<file path="src/rtl/icache_cmd_dispatch_if.sv">
// Trace-record input and L1 instruction-cache command bus for icache_cmd_dispatch.
// Latency: n/a (signal bundle only).
// Backpressure: in_valid/in_ready on the trace side, c_write/c_processing on the cache side.
interface icache_cmd_dispatch_if;
  // trace record side
  logic        in_valid;
  logic        in_ready;
  logic [3:0]  in_code;
  logic [59:0] in_addr;
  // cache command side
  logic        c_write;
  logic [2:0]  c_command;
  logic [59:0] c_address;
  logic        c_processing;

  // Environment: produces trace records and plays the cache.
  modport master (
    output in_valid, in_code, in_addr, c_processing,
    input  in_ready, c_write, c_command, c_address
  );

  // Dispatcher: consumes trace records and drives cache commands.
  modport slave (
    input  in_valid, in_code, in_addr, c_processing,
    output in_ready, c_write, c_command, c_address
  );
endinterface

</file>
<file path="src/rtl/icache_cmd_dispatch.sv">
// Buffers trace records in a FIFO, maps them to L1 icache commands and issues them one at a time.
// Latency: record at FIFO head is popped in IDLE; c_write rises the next cycle; >=4 cycles per command.
// Backpressure: in_ready = !full from the registered count; cache busy (c_processing) holds off pops.
module icache_cmd_dispatch #(
  parameter int DEPTH   = 16,
  parameter int TIMEOUT = 1024
) (
  input  logic                     clk,
  input  logic                     rst,
  icache_cmd_dispatch_if.slave     bus,
  output logic                     print_req,
  output logic [31:0]              issued_cnt,
  output logic [31:0]              dropped_cnt,
  output logic [$clog2(DEPTH):0]   fifo_count,
  output logic                     idle,
  output logic                     timeout_err
);

  localparam int AW = $clog2(DEPTH);
  localparam int CW = AW + 1;
  localparam int TW = $clog2(TIMEOUT) + 1;

  localparam logic [2:0] S_IDLE      = 3'd0;
  localparam logic [2:0] S_ISSUE     = 3'd1;
  localparam logic [2:0] S_WAIT_ACK  = 3'd2;
  localparam logic [2:0] S_WAIT_DONE = 3'd3;
  localparam logic [2:0] S_HALT      = 3'd4;

  localparam logic [3:0] CODE_READ  = 4'd2;
  localparam logic [3:0] CODE_CLEAR = 4'd8;
  localparam logic [3:0] CODE_PRINT = 4'd9;

  localparam logic [2:0] CMD_READ  = 3'd0;
  localparam logic [2:0] CMD_CLEAR = 3'd3;

  logic [3:0]    code_mem [DEPTH];
  logic [59:0]   addr_mem [DEPTH];
  logic [AW-1:0] wr_ptr;
  logic [AW-1:0] rd_ptr;

  logic [2:0]    state;
  logic [TW-1:0] timer;
  logic          c_write_q;
  logic [2:0]    c_command_q;
  logic [59:0]   c_address_q;

  logic          push;
  logic          pop;
  logic          fifo_full;
  logic          fifo_empty;
  logic [3:0]    head_code;
  logic [59:0]   head_addr;
  logic          timer_expired;

  assign fifo_full     = (fifo_count == CW'(DEPTH));
  assign fifo_empty    = (fifo_count == '0);
  assign bus.in_ready  = !fifo_full;
  assign push          = bus.in_valid && !fifo_full;
  // Only the dispatcher pops, and only while the cache is not busy.
  assign pop           = (state == S_IDLE) && !fifo_empty && !bus.c_processing;
  assign head_code     = code_mem[rd_ptr];
  assign head_addr     = addr_mem[rd_ptr];
  assign timer_expired = (timer == TW'(TIMEOUT - 1));

  assign bus.c_write   = c_write_q;
  assign bus.c_command = c_command_q;
  assign bus.c_address = c_address_q;
  assign idle          = (state == S_IDLE) && fifo_empty;

  // FIFO storage write; contents need no reset since count gates every read.
  always_ff @(posedge clk) begin
    if (push) begin
      code_mem[wr_ptr] <= bus.in_code;
      addr_mem[wr_ptr] <= bus.in_addr;
    end
  end

  // FIFO pointers and occupancy; pointers wrap naturally with power-of-2 depth.
  always_ff @(posedge clk) begin
    if (rst) begin
      wr_ptr     <= '0;
      rd_ptr     <= '0;
      fifo_count <= '0;
    end else begin
      if (push) wr_ptr <= wr_ptr + 1'b1;
      if (pop)  rd_ptr <= rd_ptr + 1'b1;
      case ({push, pop})
        2'b10:   fifo_count <= fifo_count + 1'b1;
        2'b01:   fifo_count <= fifo_count - 1'b1;
        default: fifo_count <= fifo_count;
      endcase
    end
  end

  // Dispatch FSM: decode head record, strobe the cache, then track ack/completion with a watchdog.
  always_ff @(posedge clk) begin
    if (rst) begin
      state       <= S_IDLE;
      timer       <= '0;
      c_write_q   <= 1'b0;
      c_command_q <= 3'd0;
      c_address_q <= 60'd0;
      print_req   <= 1'b0;
      issued_cnt  <= 32'd0;
      dropped_cnt <= 32'd0;
      timeout_err <= 1'b0;
    end else begin
      print_req <= 1'b0;
      case (state)
        S_IDLE: begin
          if (pop) begin
            case (head_code)
              CODE_READ: begin
                c_command_q <= CMD_READ;
                c_address_q <= head_addr;
                c_write_q   <= 1'b1;
                state       <= S_ISSUE;
              end
              CODE_CLEAR: begin
                c_command_q <= CMD_CLEAR;
                c_address_q <= head_addr;
                c_write_q   <= 1'b1;
                state       <= S_ISSUE;
              end
              CODE_PRINT: print_req   <= 1'b1;
              default:    dropped_cnt <= dropped_cnt + 32'd1;
            endcase
          end
        end
        S_ISSUE: begin
          // The cache samples the strobe on this edge; it lasts exactly one cycle.
          c_write_q  <= 1'b0;
          issued_cnt <= issued_cnt + 32'd1;
          timer      <= '0;
          state      <= S_WAIT_ACK;
        end
        S_WAIT_ACK: begin
          // Timer counts every cycle spent waiting, across both wait states.
          timer <= timer + 1'b1;
          if (bus.c_processing) begin
            state <= S_WAIT_DONE;
          end else if (timer_expired) begin
            timeout_err <= 1'b1;
            state       <= S_HALT;
          end
        end
        S_WAIT_DONE: begin
          timer <= timer + 1'b1;
          if (!bus.c_processing) begin
            state <= S_IDLE;
          end else if (timer_expired) begin
            timeout_err <= 1'b1;
            state       <= S_HALT;
          end
        end
        S_HALT: state <= S_HALT;
        default: state <= S_IDLE;
      endcase
    end
  end

endmodule

</file>
<file path="src/flat_wrapper.sv">
// flat-port wrapper written by rule: the top's interface ports become plain ports
module icache_cmd_dispatch_flat 
#(
  parameter int DEPTH   = 16,
  parameter int TIMEOUT = 1024
)
  (clk, rst, print_req, issued_cnt, dropped_cnt, fifo_count, idle, timeout_err, bus_in_valid, bus_in_code, bus_in_addr, bus_c_processing, bus_in_ready, bus_c_write, bus_c_command, bus_c_address);
  icache_cmd_dispatch_if bus_i ();
  input  logic clk;
  input  logic rst;
  output logic print_req;
  output logic [31:0] issued_cnt;
  output logic [31:0] dropped_cnt;
  output logic [$clog2(DEPTH):0] fifo_count;
  output logic idle;
  output logic timeout_err;
  input wire logic [$bits(bus_i.in_valid)-1:0] bus_in_valid;
  input wire logic [$bits(bus_i.in_code)-1:0] bus_in_code;
  input wire logic [$bits(bus_i.in_addr)-1:0] bus_in_addr;
  input wire logic [$bits(bus_i.c_processing)-1:0] bus_c_processing;
  output wire logic [$bits(bus_i.in_ready)-1:0] bus_in_ready;
  output wire logic [$bits(bus_i.c_write)-1:0] bus_c_write;
  output wire logic [$bits(bus_i.c_command)-1:0] bus_c_command;
  output wire logic [$bits(bus_i.c_address)-1:0] bus_c_address;
  assign bus_i.in_valid = bus_in_valid;
  assign bus_i.in_code = bus_in_code;
  assign bus_i.in_addr = bus_in_addr;
  assign bus_i.c_processing = bus_c_processing;
  assign bus_in_ready = bus_i.in_ready;
  assign bus_c_write = bus_i.c_write;
  assign bus_c_command = bus_i.c_command;
  assign bus_c_address = bus_i.c_address;
  icache_cmd_dispatch #(.DEPTH(DEPTH), .TIMEOUT(TIMEOUT)) u_core (.clk(clk), .rst(rst), .bus(bus_i), .print_req(print_req), .issued_cnt(issued_cnt), .dropped_cnt(dropped_cnt), .fifo_count(fifo_count), .idle(idle), .timeout_err(timeout_err));
endmodule
</file>
<file path="config.mk">
export PLATFORM = ihp-sg13g2
export DESIGN_NAME = icache_cmd_dispatch_flat
export DESIGN_NICKNAME = d
export VERILOG_FILES = /design/src/rtl/icache_cmd_dispatch_if.sv /design/src/rtl/icache_cmd_dispatch.sv /design/src/flat_wrapper.sv
export SDC_FILE = /design/constraint.sdc
export NUM_CORES = 1
export LEC_CHECK = 0
export BUFFER_PORTS_ARGS = -buffer_cell sg13g2_buf_2
export CORE_MARGIN = 20
export CORE_UTILIZATION = 30
export CTS_BUF_LIST = sg13g2_buf_8
export CTS_CLUSTER_DIAMETER = 80
export DETAILED_ROUTE_END_ITERATION = 7
export PLACE_DENSITY = 0.44
export SKIP_LAST_GASP = 1
export SLEW_MARGIN = 10
export SYNTH_ARGS = -nofsm -noshare
export SYNTH_HDL_FRONTEND = slang
export SYNTH_SLANG_ARGS = --single-unit
export TNS_END_PERCENT = 20
</file>
<file path="constraint.sdc">
create_clock -name clk -period 2.6 [get_ports clk]
set_clock_uncertainty 0.1 [all_clocks]
set_input_delay 0 -clock clk [delete_from_list [all_inputs] [get_ports clk]]
set_output_delay 0 -clock clk [all_outputs]
set_load 0.02 [all_outputs]
</file>
; Word-level counts from Yosys, hierarchy flattened
; Memory sizes are Yosys's and may differ from the RTL's. A register that Yosys moved wholly into a read port is not among the register bits.
; Cells that the tools add are included.
[totals]
ff_bits = 97
mem_bits_rw = 1024
input_bits = 68
output_inout_bits = 137
n_memories = 2
[op_classes]
addsub = 7
n_eq_ne = 15
mux = 21
bitwise = 3
n_reduce_logical = 24
[memory_table]
columns = memory, words, word_bits, rd, rd_clocked_by_memory_dff, wr, line_no
row1 = u_core.addr_mem, 16, 60, 1, 1, 1, icache_cmd_dispatch.sv:37  ; logic [59:0] addr_mem [DEPTH];
row2 = u_core.code_mem, 16, 4, 1, 1, 1, icache_cmd_dispatch.sv:36  ; logic [3:0] code_mem [DEPTH];
[ops]
columns = operator, n
row1 = $add A32 B1 Y32 const B, 2
row2 = $pmux W11 S2, 1
row3 = $mux W3, 5
row4 = $pmux W3 S5, 1
row5 = $reduce_and A3 Y1, 5
row6 = $add A11 B1 Y11 const B, 1
row7 = $eq A11 B10 Y1 const B, 1
row8 = $pmux W5 S2, 1
row9 = $reduce_bool A2 Y1, 5
row10 = $add A4 B1 Y4 const B, 2
row11 = $eq A4 B4 Y1 const B, 2
row12 = $mux W1, 8
row13 = $mux W4, 2
row14 = $eq A3 B2 Y1 const B, 2
row15 = $ne A2 B2 Y1 const B, 3
row16 = $pmux W3 S2, 1
row17 = $reduce_or A3 Y1, 2
row18 = $add A5 B1 Y5 const B, 1
row19 = $eq A5 B5 Y1 const B, 1
row20 = $logic_not A5 Y1, 1
row21 = $sub A5 B1 Y5 const B, 1
row22 = $eq A4 B2 Y1 const B, 1
row23 = $logic_and A1 B1 Y1, 4
row24 = $pmux W1 S2, 2
row25 = other kinds (10), 15

; Logic depth before layout (Yosys ltp)
; Gate-level depths: netlist of run 1.
[logic_depth]
depth_word = 6
ltp_mapped = 13
mapped_depth_nobuf = 7

; Worst setup path after synthesis of run 1
; Ideal clock, no wire load.
[synth_timing]
path_type = register to register
startpoint = reg u_core.dropped_cnt[5]
endpoint = reg u_core.dropped_cnt[31]
setup_ns = 0.118
t_arrival_ns = 1.603
path_slack_ns = 0.779
path_stages_with_launch = 13
n_path_buf = 5
synth_period_minus_slack_ns = 1.821
path_cell_list = dfrbpq_1 -> buf_2 -> and4_1 -> buf_1 -> and4_1 -> buf_2 -> and3_1 -> buf_4 -> nand4_1 -> a221oi_1 -> buf_4 -> nand4_1 -> mux2_1
[synth_via]
elab_chain_cells = 1
[synth_rtl]
columns = element, line_no
row1 = from (decl), icache_cmd_dispatch.sv:13  ; output logic [31:0] dropped_cnt,
row2 = from (signal assigned), icache_cmd_dispatch.sv:126  ; default: dropped_cnt <= dropped_cnt + 32'd1;
row3 = $add A32 B1 Y32, icache_cmd_dispatch.sv:126
; No other way between the ends.
; A chain may end at the register's enable or synchronous reset.

==> results of run 1 <==
==> critical path, stage by stage (launching register included) <==
cell,delay [ps]
dfrbpq_1,360
buf_1,240
mux2_1,200
nor3_1,110
or4_1,140
a21oi_1,130
buf_1,170
a221oi_1,220
buf_1,230
nand4_1,170
mux2_1,160
==> power breakdown <==
group	switching (mW)	internal, mW
combinational	3.46	6.10
clock	5.00	6.02
sequential	0.906	28.0
==> layer usage <==
layer	track usage, %	up-vias	part of all wire [%]	wire length (um)
Metal2	15.1	14100	50	102000
Metal4	0	4	0.32	652
Metal5	0	-	0.018	36
Metal1	-	16800	-	-
Metal3	12.7	100	50	103000
==> path summary, 6_finish.rpt <==
kind | startpoint | endpoint | slack [ps] | cells past startpoint
max | register | u_core.dropped_cnt[18]$_SDFFE_PP0P_ | 250 | 10
min | bus_in_code[2] | u_core.code_mem[12][2]$_DFFE_PP_ | 90 | 3
max reg2reg | register | u_core.dropped_cnt[18]$_SDFFE_PP0P_ | 250 | 10
min reg2reg | u_core.bus.c_address[40]$_SDFFE_PP0P_ | u_core.bus.c_address[40]$_SDFFE_PP0P_ | 190 | 2
==> kinds of logic after synthesis <==
kind of cell / after synthesis
mux: 1370
flops: 1183
buf+inv: 445
simple gates: 417
compound gates: 110
xor+xnor: 55
other cells: 2
==> cells in the mapped netlist, types with 2 or more instances <==
library cell  instances
nand3b_1              2
nor4_1                6
or3_1                 2
xor2_1               26
and2_1               18
nand3_1              24
nor3_1               10
buf_8                32
or2_1                 4
a22oi_1               7
nor3_2                3
nand2_1             106
or4_1                 3
nor2b_1              32
and3_1                5
xnor2_1              29
nor2_1              108
a21o_1                3
nand4_1              26
and4_1                5
o21ai_1              13
mux4_1              316
nor4_2                3
buf_2                58
a21oi_1              78
nand2b_1             60
dfrbpq_1           1183
buf_4                82
buf_1               256
a221oi_1              9
mux2_1             1054
inv_1                17
==> layout by cell type (no fill, tap or decap), drive strengths merged <==
cell and count:
a21oi 78, nor2b 32, nand2b 60, a21o 3, mux2 1054, nor4 9, or3 2, tiehi 1183
xor2 26, nand4 26, xnor2 29, nor2 108, nor3 13, dfrbpq 1183, and3 5, o21ai 13
dlygate4sd3 134, a22oi 7, inv 35, nand3 24, tielo 1, and4 5, mux4 316, and2 18
antennanp 3, nand2 106, or4 3, a221oi 9, or2 4, nand3b 2, buf 940
==> what timing repair did <==
action | 4_1_cts | 5_1_grt
gates resized for setup | 0 | 0
hold buffers | 132 | 2
hold endpoints to repair | 1104 | 2
==> per-stage QoR <==
step	utilization [%]	std cells
after CTS	35.7	5426
final	35.7	5431
after floorplan	-	4764
after global placement	33.5	5065
after detailed placement	33.5	5065
after global routing	35.7	5428
==> layout make-up <==
type | instances | area, um^2
fill | 20000 | 211000
tie | 1184 | 8590
timing repair buffer | 863 | 8640
sequential | 1183 | 58000
clock inverter | 18 | 131
inverter | 17 | 92.5
clock buffer | 211 | 4980
multi-input combinational | 1952 | 36600
antenna | 3 | 16.3
==> sequential cells by signal, summed over array words and instances (netlist names), named ones only <==
signal	cells
u_core.bus.c_write	1
u_core.state	3
u_core.addr_mem	960
u_core.rd_ptr	4
u_core.timeout_err	1
u_core.issued_cnt	32
u_core.print_req	1
u_core.fifo_count	5
u_core.bus.c_address	60
u_core.code_mem	64
u_core.dropped_cnt	32
u_core.timer	11
u_core.wr_ptr	4
u_core.bus.c_command	1
==> out/qor.csv, run 1 <==
metric,value,unit
die_y,614,um
synth_top_area_share,58.5,%
critical_path.max_fanout,8,
yosys_most_used_dff,dfrbpq_1,
power_density,423,mW/mm^2
worstSetupPathType,reg2reg,
drt-total-wl,206,mm
globalRouteOverflowTotal,0,
post-route-period-util,90.5,%
synth_area_per_cell,27.6,um^2
netlist.top_cell.by_area,dfrbpq_1,
ios,205,
h-tree-depth,5,
num_vias,31000,
final_hold_viol_count,0,
synth-compound-area-share,1.08,%
min_period,2350,ps
synth-simple-area-share,3.62,%
clkTransAtPathRegs,30,ps
worstHoldPathType,in2reg,
grt_pass1_vias,35200,
clock-sinks,1183,
cts_made_buffers,202,
tns,0,ps
ant_nets,0,
io_buffers,203,
cp-start-kind,register,
dieArea,0.378,mm^2
hpwl,149,mm
post-place-ws,230,ps
maxCapViolCount,0,
drive_above_1_share,10.7,%
first_pass_iters,4,
fp.dieW,614,um
syn_area,0.0990,mm^2
power_leakage,13800,nW
cts_tree,done,
hold_ws,87.9,ps
cts-root-buf,buf_8,
synth_comb_area_leader,multiplexers,
finalPower,49.5,mW
antenna_found_initial,7,
placed_area,0.110,mm^2
worstSkewPairLatency,510,ps
gp_congestion,0.479,
cts_buffer_depth,4,
row_count,151,
max_slew_margin,71.4,%
slew_violations,0,
grt_pass1_wl,296,mm
synth_mux_area_share,31.5,%
final-setup-viol-count,0,
worstMarginPinSlew,718,ps
area_growth,18.2,%
syn_inst,3582,
wl_per_cell,37.9,um
postCtsSetupBuffers,0,
core,0.328,mm^2
nNetsFinal,5471,
synth_xor_area_share,0.806,%
synth_area_leaders,"dfrbpq_1, mux2_1, mux4_1, buf_1, buf_4",
fanout_violations,1,
drtIter0Drc,699,
worstPathRequired,2880,ps
synth-seq-cells,1183,
grt_max_degree,17,
drc,0,
tap_cells,0,
synth_warnings,1,
status,"complete, but fails checks",
ys_seq_area_share,58.5,%
max_freq,0.425,GHz
cp.arrival,2640,ps
rsz0062_at_grt,no,
viasPerCell,5.70,
track_usage,6.93,%
critPathCaptureType,register,
ir_drop,0.00894,V
yosys.cell_types.count,34,
final_area,0.117,mm^2
violations,max-fanout violations,
initial_core_util,30.2,%
setup_ws,246,ps
Note: power is estimated with default switching activity, not from simulation.
==> run 2, diff against run 1 <==
PLACE_DENSITY = default   (was 0.44)
==> out/qor.csv, run 2 (synthesized netlist as in run 1, its figures left out) <==
metric,value,unit,change
largest_reg_flops,960,,unchanged
row_count,151,,unchanged
final_area,0.117,mm^2,about the same
ir_drop,0.00788,V,was 0.00894 V
antenna-diode-count,0,,was 3
switchingPower,9.10,mW,was 9.37 mW
io_buffers,203,,unchanged
h-tree-depth,5,,unchanged
max_freq,0.443,GHz,was 0.425 GHz
ff2ff_path_depth,11,,was 10
die_y,614,um,unchanged
min_period,2260,ps,was 2350 ps
worstHoldPathType,in2reg,,unchanged
initial_core_util,30.2,%,unchanged
regArea,0.0580,mm^2,unchanged
ios,205,,unchanged
cts_tree,done,,unchanged
core,0.328,mm^2,unchanged
nNetsFinal,5450,,was 5471
worstPathRequired,2860,ps,was 2880 ps
grt_pass1_wl,281,mm,was 296 mm
regMostFlops,u_core.addr_mem,,unchanged
tap_cells,0,,unchanged
max_slew_margin,77.2,%,was 71.4%
fillers,19800,,was 20000
critical_path.max_fanout,8,,unchanged
cts-root-buf,buf_8,,unchanged
area_growth,17.7,%,was 18.2%
hpwl,142,mm,was 149 mm
worstSetupPathType,reg2reg,,unchanged
worstMarginPinSlew,573,ps,was 718 ps
ant_nets,0,,unchanged
p_sw_share,18.5,%,was 18.9%
globalRouteOverflowTotal,0,,unchanged
final_cell_mix,"dfrbpq_1, tiehi, mux2_1",,unchanged
seqPwrFrac,58.9,%,was 58.4%
dieArea,0.378,mm^2,unchanged
multi_input_area,0.0366,mm^2,unchanged
tns,0,ps,unchanged
drtIter0Drc,1141,,was 699
antenna_found_initial,4,,was 7
power_leakage,13900,nW,was 13800 nW
final-setup-viol-count,0,,unchanged
drive_above_1_share,10.4,%,was 10.7%
reg2reg_to,u_core.bus.c_address[37]$_SDFFE_PP0P_,,was u_core.dropped_cnt[18]$_SDFFE_PP0P_
slew_violations,0,,unchanged
r2r_slack,340,ps,was 250 ps
grt_max_degree,17,,unchanged
maxCapViolCount,0,,unchanged
drt-total-wl,192,mm,was 206 mm
crit_path_end,u_core.bus.c_address[37]$_SDFFE_PP0P_,,was u_core.dropped_cnt[18]$_SDFFE_PP0P_
cts_buffer_depth,4,,unchanged
first_pass_iters,5,,was 4
track_usage,6.41,%,was 6.93%
fanout_violations,1,,unchanged
worstSkewPairLatency,490,ps,was 510 ps
finalNonFillerCells,5398,,was 5431
finish.utilization,35.6,%,was 35.7%
power_density,422,mW/mm^2,was 423 mW/mm^2
power_frac_comb,19.2,%,was 19.3%
cp.arrival,2520,ps,was 2640 ps
gp_congestion,0.479,,about the same
status,"complete, but fails checks",,unchanged
post-route-period-util,86.7,%,was 90.5%
clkTransAtPathRegs,40,ps,was 30 ps
num_vias,31500,,was 31000
fp.dieW,614,um,unchanged
placed_area,0.109,mm^2,was 0.110 mm^2
wl_per_cell,35.5,um,was 37.9 um
final_hold_viol_count,0,,unchanged
p_clk_share,21.9,%,was 22.3%
viasPerCell,5.83,,was 5.70
placedCellCount,5056,,was 5065
drc,0,,unchanged
cts_made_buffers,201,,was 202
cp-start-kind,register,,unchanged
violations,max-fanout violations,,unchanged
grt_pass1_vias,34800,,was 35200
clock-sinks,1183,,unchanged
critPathCaptureType,register,,unchanged
p_int,40.0,mW,was 40.1 mW
rsz0062_at_grt,no,,unchanged
==> run 2: what timing repair did <==
action,in CTS,in global routing
gates resized for setup,0,0
endpoints found under the setup margin,0,0
hold buffers,114,9
hold endpoints to repair,1076,18
setup buffers,0,0
==> run 2: worst max-delay path, cell delays in order, from the launching register on <==
cell	delay, ps
dfrbpq_1	310
buf_1	280
mux4_1	290
mux2_1	130
mux2_1	130
nor3_1	120
o21ai_1	110
buf_8	150
buf_2	160
buf_1	160
nand2b_1	120
a21oi_1	80
==> run 2: layout make-up <==
cell class	instances	share of cell area, %
clock buffers	210	4.25
clock inverters	9	0.0794
inverters	17	0.0794
multi-input cells	1952	31.4
flip-flops and latches	1183	49.7
tie cells	1184	7.37
repair buffers	843	7.05
==> run 2: through the flow <==
step | power [mW] | hold slack, ps | worst slack (ps)
6_report | 49.1 | 64.0 | 345
5_1_grt | 50.7 | 0.280 | 147
4_1_cts | 49.4 | 2.20 | 299
3_5_place_dp | 38.6 | 110 | 313
3_3_place_gp | 38.5 | 104 | 299
2_1_floorplan | 36.5 | 22.3 | 779
==> run 2: worst min-delay path by stage <==
stage | startpoint | endpoint | slack, ps | depth (start not counted)
detailed placement | bus_in_addr[37] | u_core.addr_mem[0][37]$_DFFE_PP_ | 110 | 2
finish | bus_in_addr[57] | u_core.addr_mem[15][57]$_DFFE_PP_ | 60 | 3
CTS | bus_in_addr[10] | u_core.addr_mem[2][10]$_DFFE_PP_ | 2 | 3
floorplan | bus_c_processing | u_core.state[1]$_SDFFE_PP0P_ | 20 | 2
global route | bus_in_addr[21] | u_core.addr_mem[5][21]$_DFFE_PP_ | 0.3 | 3
global placement | bus_in_addr[50] | u_core.addr_mem[15][50]$_DFFE_PP_ | 100 | 2
==> run 2: layer usage <==
layer	track usage, %	vias to the layer above	routed length [um]
Metal1	-	16700	-
Metal2	14.8	14600	101000
Metal3	11.1	197	89900
Metal4	0.0195	10	1190
Metal5	0	-	75
==> run 2: power groups by stage <==
stage	Sequential [mW]	Clock, mW	Combinational [mW]
after floorplan	28.8	0	7.62
after detailed placement	29.2	0	9.34
after global placement	29.2	0	9.30
after CTS	29.0	10.9	9.50
final	28.9	10.8	9.42
after global routing	29.1	11.6	10.0
==> run 3, diff against run 2 <==
ABC_AREA = 1   (was default)
==> out/qor.csv, run 3 <==
metric,value,unit,change
ios,205,,unchanged
synth_area_per_cell,16.4,um^2,was 27.6 um^2
r2r_start,u_core.state[2]$_SDFFE_PP0P_,,
final_area,0.119,mm^2,was 0.117 mm^2
die_y,614,um,about the same
violations,"max-fanout violations, negative setup slack",,was max-fanout violations
initial_core_util,30.2,%,about the same
hold_start,bus_in_addr[34],,was bus_in_addr[57]
antenna_found_initial,1,,was 4
viasPerCell,5.74,,was 5.83
worstPathRequired,2860,ps,about the same
synth_warnings,1,,unchanged
slew_violations,0,,unchanged
power_density,398,mW/mm^2,was 422 mW/mm^2
synth_top_area_share,58.7,%,was 58.5%
min_period,2630,ps,was 2260 ps
grt_pass1_vias,47200,,was 34800
final_hold_viol_count,0,,unchanged
cts_tree,done,,unchanged
fillers,20900,,was 19800
fanout_violations,1,,unchanged
cts_made_buffers,200,,was 201
hold_path_end,u_core.addr_mem[10][34]$_DFFE_PP_,,was u_core.addr_mem[15][57]$_DFFE_PP_
p_clk_share,22.8,%,was 21.9%
multi_input_area,0.0354,mm^2,was 0.0366 mm^2
worstHoldPathType,in2reg,,unchanged
yosys.cell_types.count,35,,was 34
clkTransAtPathRegs,30,ps,was 40 ps
area_growth,20.6,%,was 17.7%
p_sw_share,22.3,%,was 18.5%
metal3_wirelength,113,mm,was 89.9 mm
gp_congestion,0.502,,was 0.479
nNetsFinal,8103,,was 5450
max_freq,0.380,GHz,was 0.443 GHz
netlist.top_cell.by_area,dfrbpq_1,,unchanged
drtIter0Drc,2085,,was 1141
drt-total-wl,227,mm,was 192 mm
holdPathStages,4,,was 3
clock-sinks,1183,,unchanged
h-tree-depth,5,,unchanged
antenna-diode-count,0,,unchanged
seqPwrFrac,60.8,%,was 58.9%
power_frac_comb,16.4,%,was 19.2%
worstSetupPathType,reg2reg,,unchanged
final_cell_mix,"dfrbpq_1, tiehi, nand2_1",,"was dfrbpq_1, tiehi, mux2_1"
netlist_top_cells_count,"dfrbpq_1, nand2_1, o21ai_1",,"was dfrbpq_1, mux2_1, mux4_1"
worstSkewPairLatency,490,ps,about the same
syn_inst,6020,,was 3582
rsz0062_at_grt,yes,,was no
wl_per_cell,28.2,um,was 35.5 um
hpwl,173,mm,was 142 mm
tap_cells,0,,unchanged
dieArea,0.377,mm^2,was 0.378 mm^2
grt_max_degree,17,,unchanged
drc,0,,unchanged
track_usage,7.54,%,was 6.41%
synth.most_common_cell,dfrbpq_1,,unchanged
ys_seq_area_share,58.7,%,was 58.5%
reg2reg_to,u_core.issued_cnt[13]$_SDFFE_PP0P_,,was u_core.bus.c_address[37]$_SDFFE_PP0P_
synth_area_leaders,"dfrbpq_1, o21ai_1, nand2_1, buf_1, nand3_1",,"was dfrbpq_1, mux2_1, mux4_1, buf_1, buf_4"
grt_pass1_wl,341,mm,was 281 mm
p_int,36.8,mW,was 40.0 mW
first_pass_iters,5,,unchanged
ir_drop,0.0137,V,was 0.00788 V
regMostFlops,u_core.addr_mem,,unchanged
status,"complete, but fails checks",,unchanged
core,0.327,mm^2,was 0.328 mm^2
globalRouteOverflowTotal,0,,unchanged
maxCapViolCount,0,,unchanged
syn_area,0.0988,mm^2,was 0.0990 mm^2
cts_buffer_depth,4,,unchanged
drive_above_1_share,7.95,%,was 10.4%
cp.arrival,2890,ps,was 2520 ps
largest_reg_flops,960,,unchanged
ff2ff_path_depth,23,,was 11
worstMarginPinSlew,612,ps,was 573 ps
metal2Wirelength,109,mm,was 101 mm
row_count,151,,unchanged
placed_area,0.112,mm^2,was 0.109 mm^2
max_slew_margin,75.6,%,was 77.2%
critPathCaptureType,register,,unchanged
r2r_slack,-30,ps,was 340 ps
setup_ws,-31.0,ps,was 345 ps
fp.dieW,614,um,about the same
cp-start-kind,register,,unchanged
io_buffers,203,,unchanged
critical_path.max_fanout,4,,was 8
num_vias,46200,,was 31500
post-route-period-util,101,%,was 86.7%
regArea,0.0580,mm^2,unchanged
final-setup-viol-count,1,,was 0
yosys_most_used_dff,dfrbpq_1,,unchanged
dr_wl_metal4,4.88,mm,was 1.19 mm
cts-root-buf,buf_8,,unchanged
synth-seq-cells,1183,,unchanged
switchingPower,10.6,mW,was 9.10 mW
ant_nets,0,,unchanged
hold_ws,49.3,ps,was 64.0 ps
power_leakage,13500,nW,was 13900 nW
run 3: cell count changes after synthesis, moves of 301 or more:
cell and delta:
o21ai_1 +1071, nand3_1 +385, mux4_1 -316, nand2_1 +1048, mux2_1 -1032, a21oi_1 +301
run 3: worst max-delay path, cell delays in order, from the launching register on:
cell      delay (ps)
dfrbpq_1         200
nor2_2            90
nand4_1          200
nor3_2           170
nand4_1          130
buf_2            110
nor3_2           120
nand4_1          220
buf_1            110
buf_1             60
buf_1             70
buf_1             70
buf_1             70
buf_1             60
buf_1             60
buf_1             60
buf_1             70
buf_1             60
buf_1             60
buf_1             70
buf_1             70
nor2_1           100
nor2_1            60
nor3_1            80
run 3: timing repair:
action | 4_1_cts | 5_1_grt
hold buffers | 99 | 5
endpoints found under the setup margin | 0 | 30
setup buffers | 0 | 20
resized for setup | 0 | 3
endpoints found under the hold margin | 938 | 6
run 3: per-stage QoR:
step	utilization, %	total power [mW]	setup WS [ps]	TNS (ps)	instances
finish	36.4	47.4	-31.0	-31.0	8049
global route	36.4	49.3	-162	-752	8049
CTS	36.3	47.5	119	0	8024
detailed placement	34.3	36.7	124	0	7709
global placement	34.3	36.5	155	0	7709
floorplan	-	33.7	426	0	7202
run 3: kinds of logic after synthesis:
logic type	count (synthesis)	share of synthesized area (%)
and+or+nand+nor	2386	19.5
xor gates and xnor gates	8	0.118
AOI/OAI and AO/OA	1646	15.8
DFF	1183	58.7
buffers and inverters	773	5.48
muxes	22	0.404
other	2	0.0147
run 3: worst max-delay path by stage:
| stage | start | endpoint | slack [ps] | cells past startpoint |
|---|---|---|---|---|
| 2_1_floorplan | u_core.state[2]$_SDFFE_PP0P_ | u_core.issued_cnt[31]$_SDFFE_PP0P_ | 430 | 20 |
| 3_3_place_gp | register | u_core.dropped_cnt[30]$_SDFFE_PP0P_ | 150 | 20 |
| 5_1_grt | u_core.state[2]$_SDFFE_PP0P_ | u_core.issued_cnt[13]$_SDFFE_PP0P_ | -160 | 23 |
| 6_report | u_core.state[2]$_SDFFE_PP0P_ | u_core.issued_cnt[13]$_SDFFE_PP0P_ | -30 | 23 |
| 4_1_cts | u_core.fifo_count[0]$_SDFFE_PP0P_ | u_core.addr_mem[3][9]$_DFFE_PP_ | 120 | 12 |
| 3_5_place_dp | u_core.state[2]$_SDFFE_PP0P_ | u_core.issued_cnt[31]$_SDFFE_PP0P_ | 120 | 14 |
run 3: power groups by stage:
stage	registers [mW]	clock network, mW	logic [mW]
after floorplan	28.9	0	4.85
final	28.8	10.8	7.80
after global routing	29.0	11.5	8.76
after global placement	29.0	0	7.53
after detailed placement	29.1	0	7.65
after CTS	28.8	10.9	7.79
run 3: layer usage:
layer,vias up,GRT usage (%),part of all wire (%)
Metal1,24000,-,-
Metal2,21300,16.5,48
Metal3,848,13.8,50
Metal4,10,0.0400,2.1
Metal5,-,0,0.039
run 3: final cells by class:
class                      count  share of cell area (%)
timing repair buffer        1179                    9.13
inverter                     225                    1.04
sequential                  1183                    48.7
tie                         1184                    7.22
clock inverter                 7                  0.0686
clock buffer                 209                    4.14
multi-input combinational   4062                    29.7
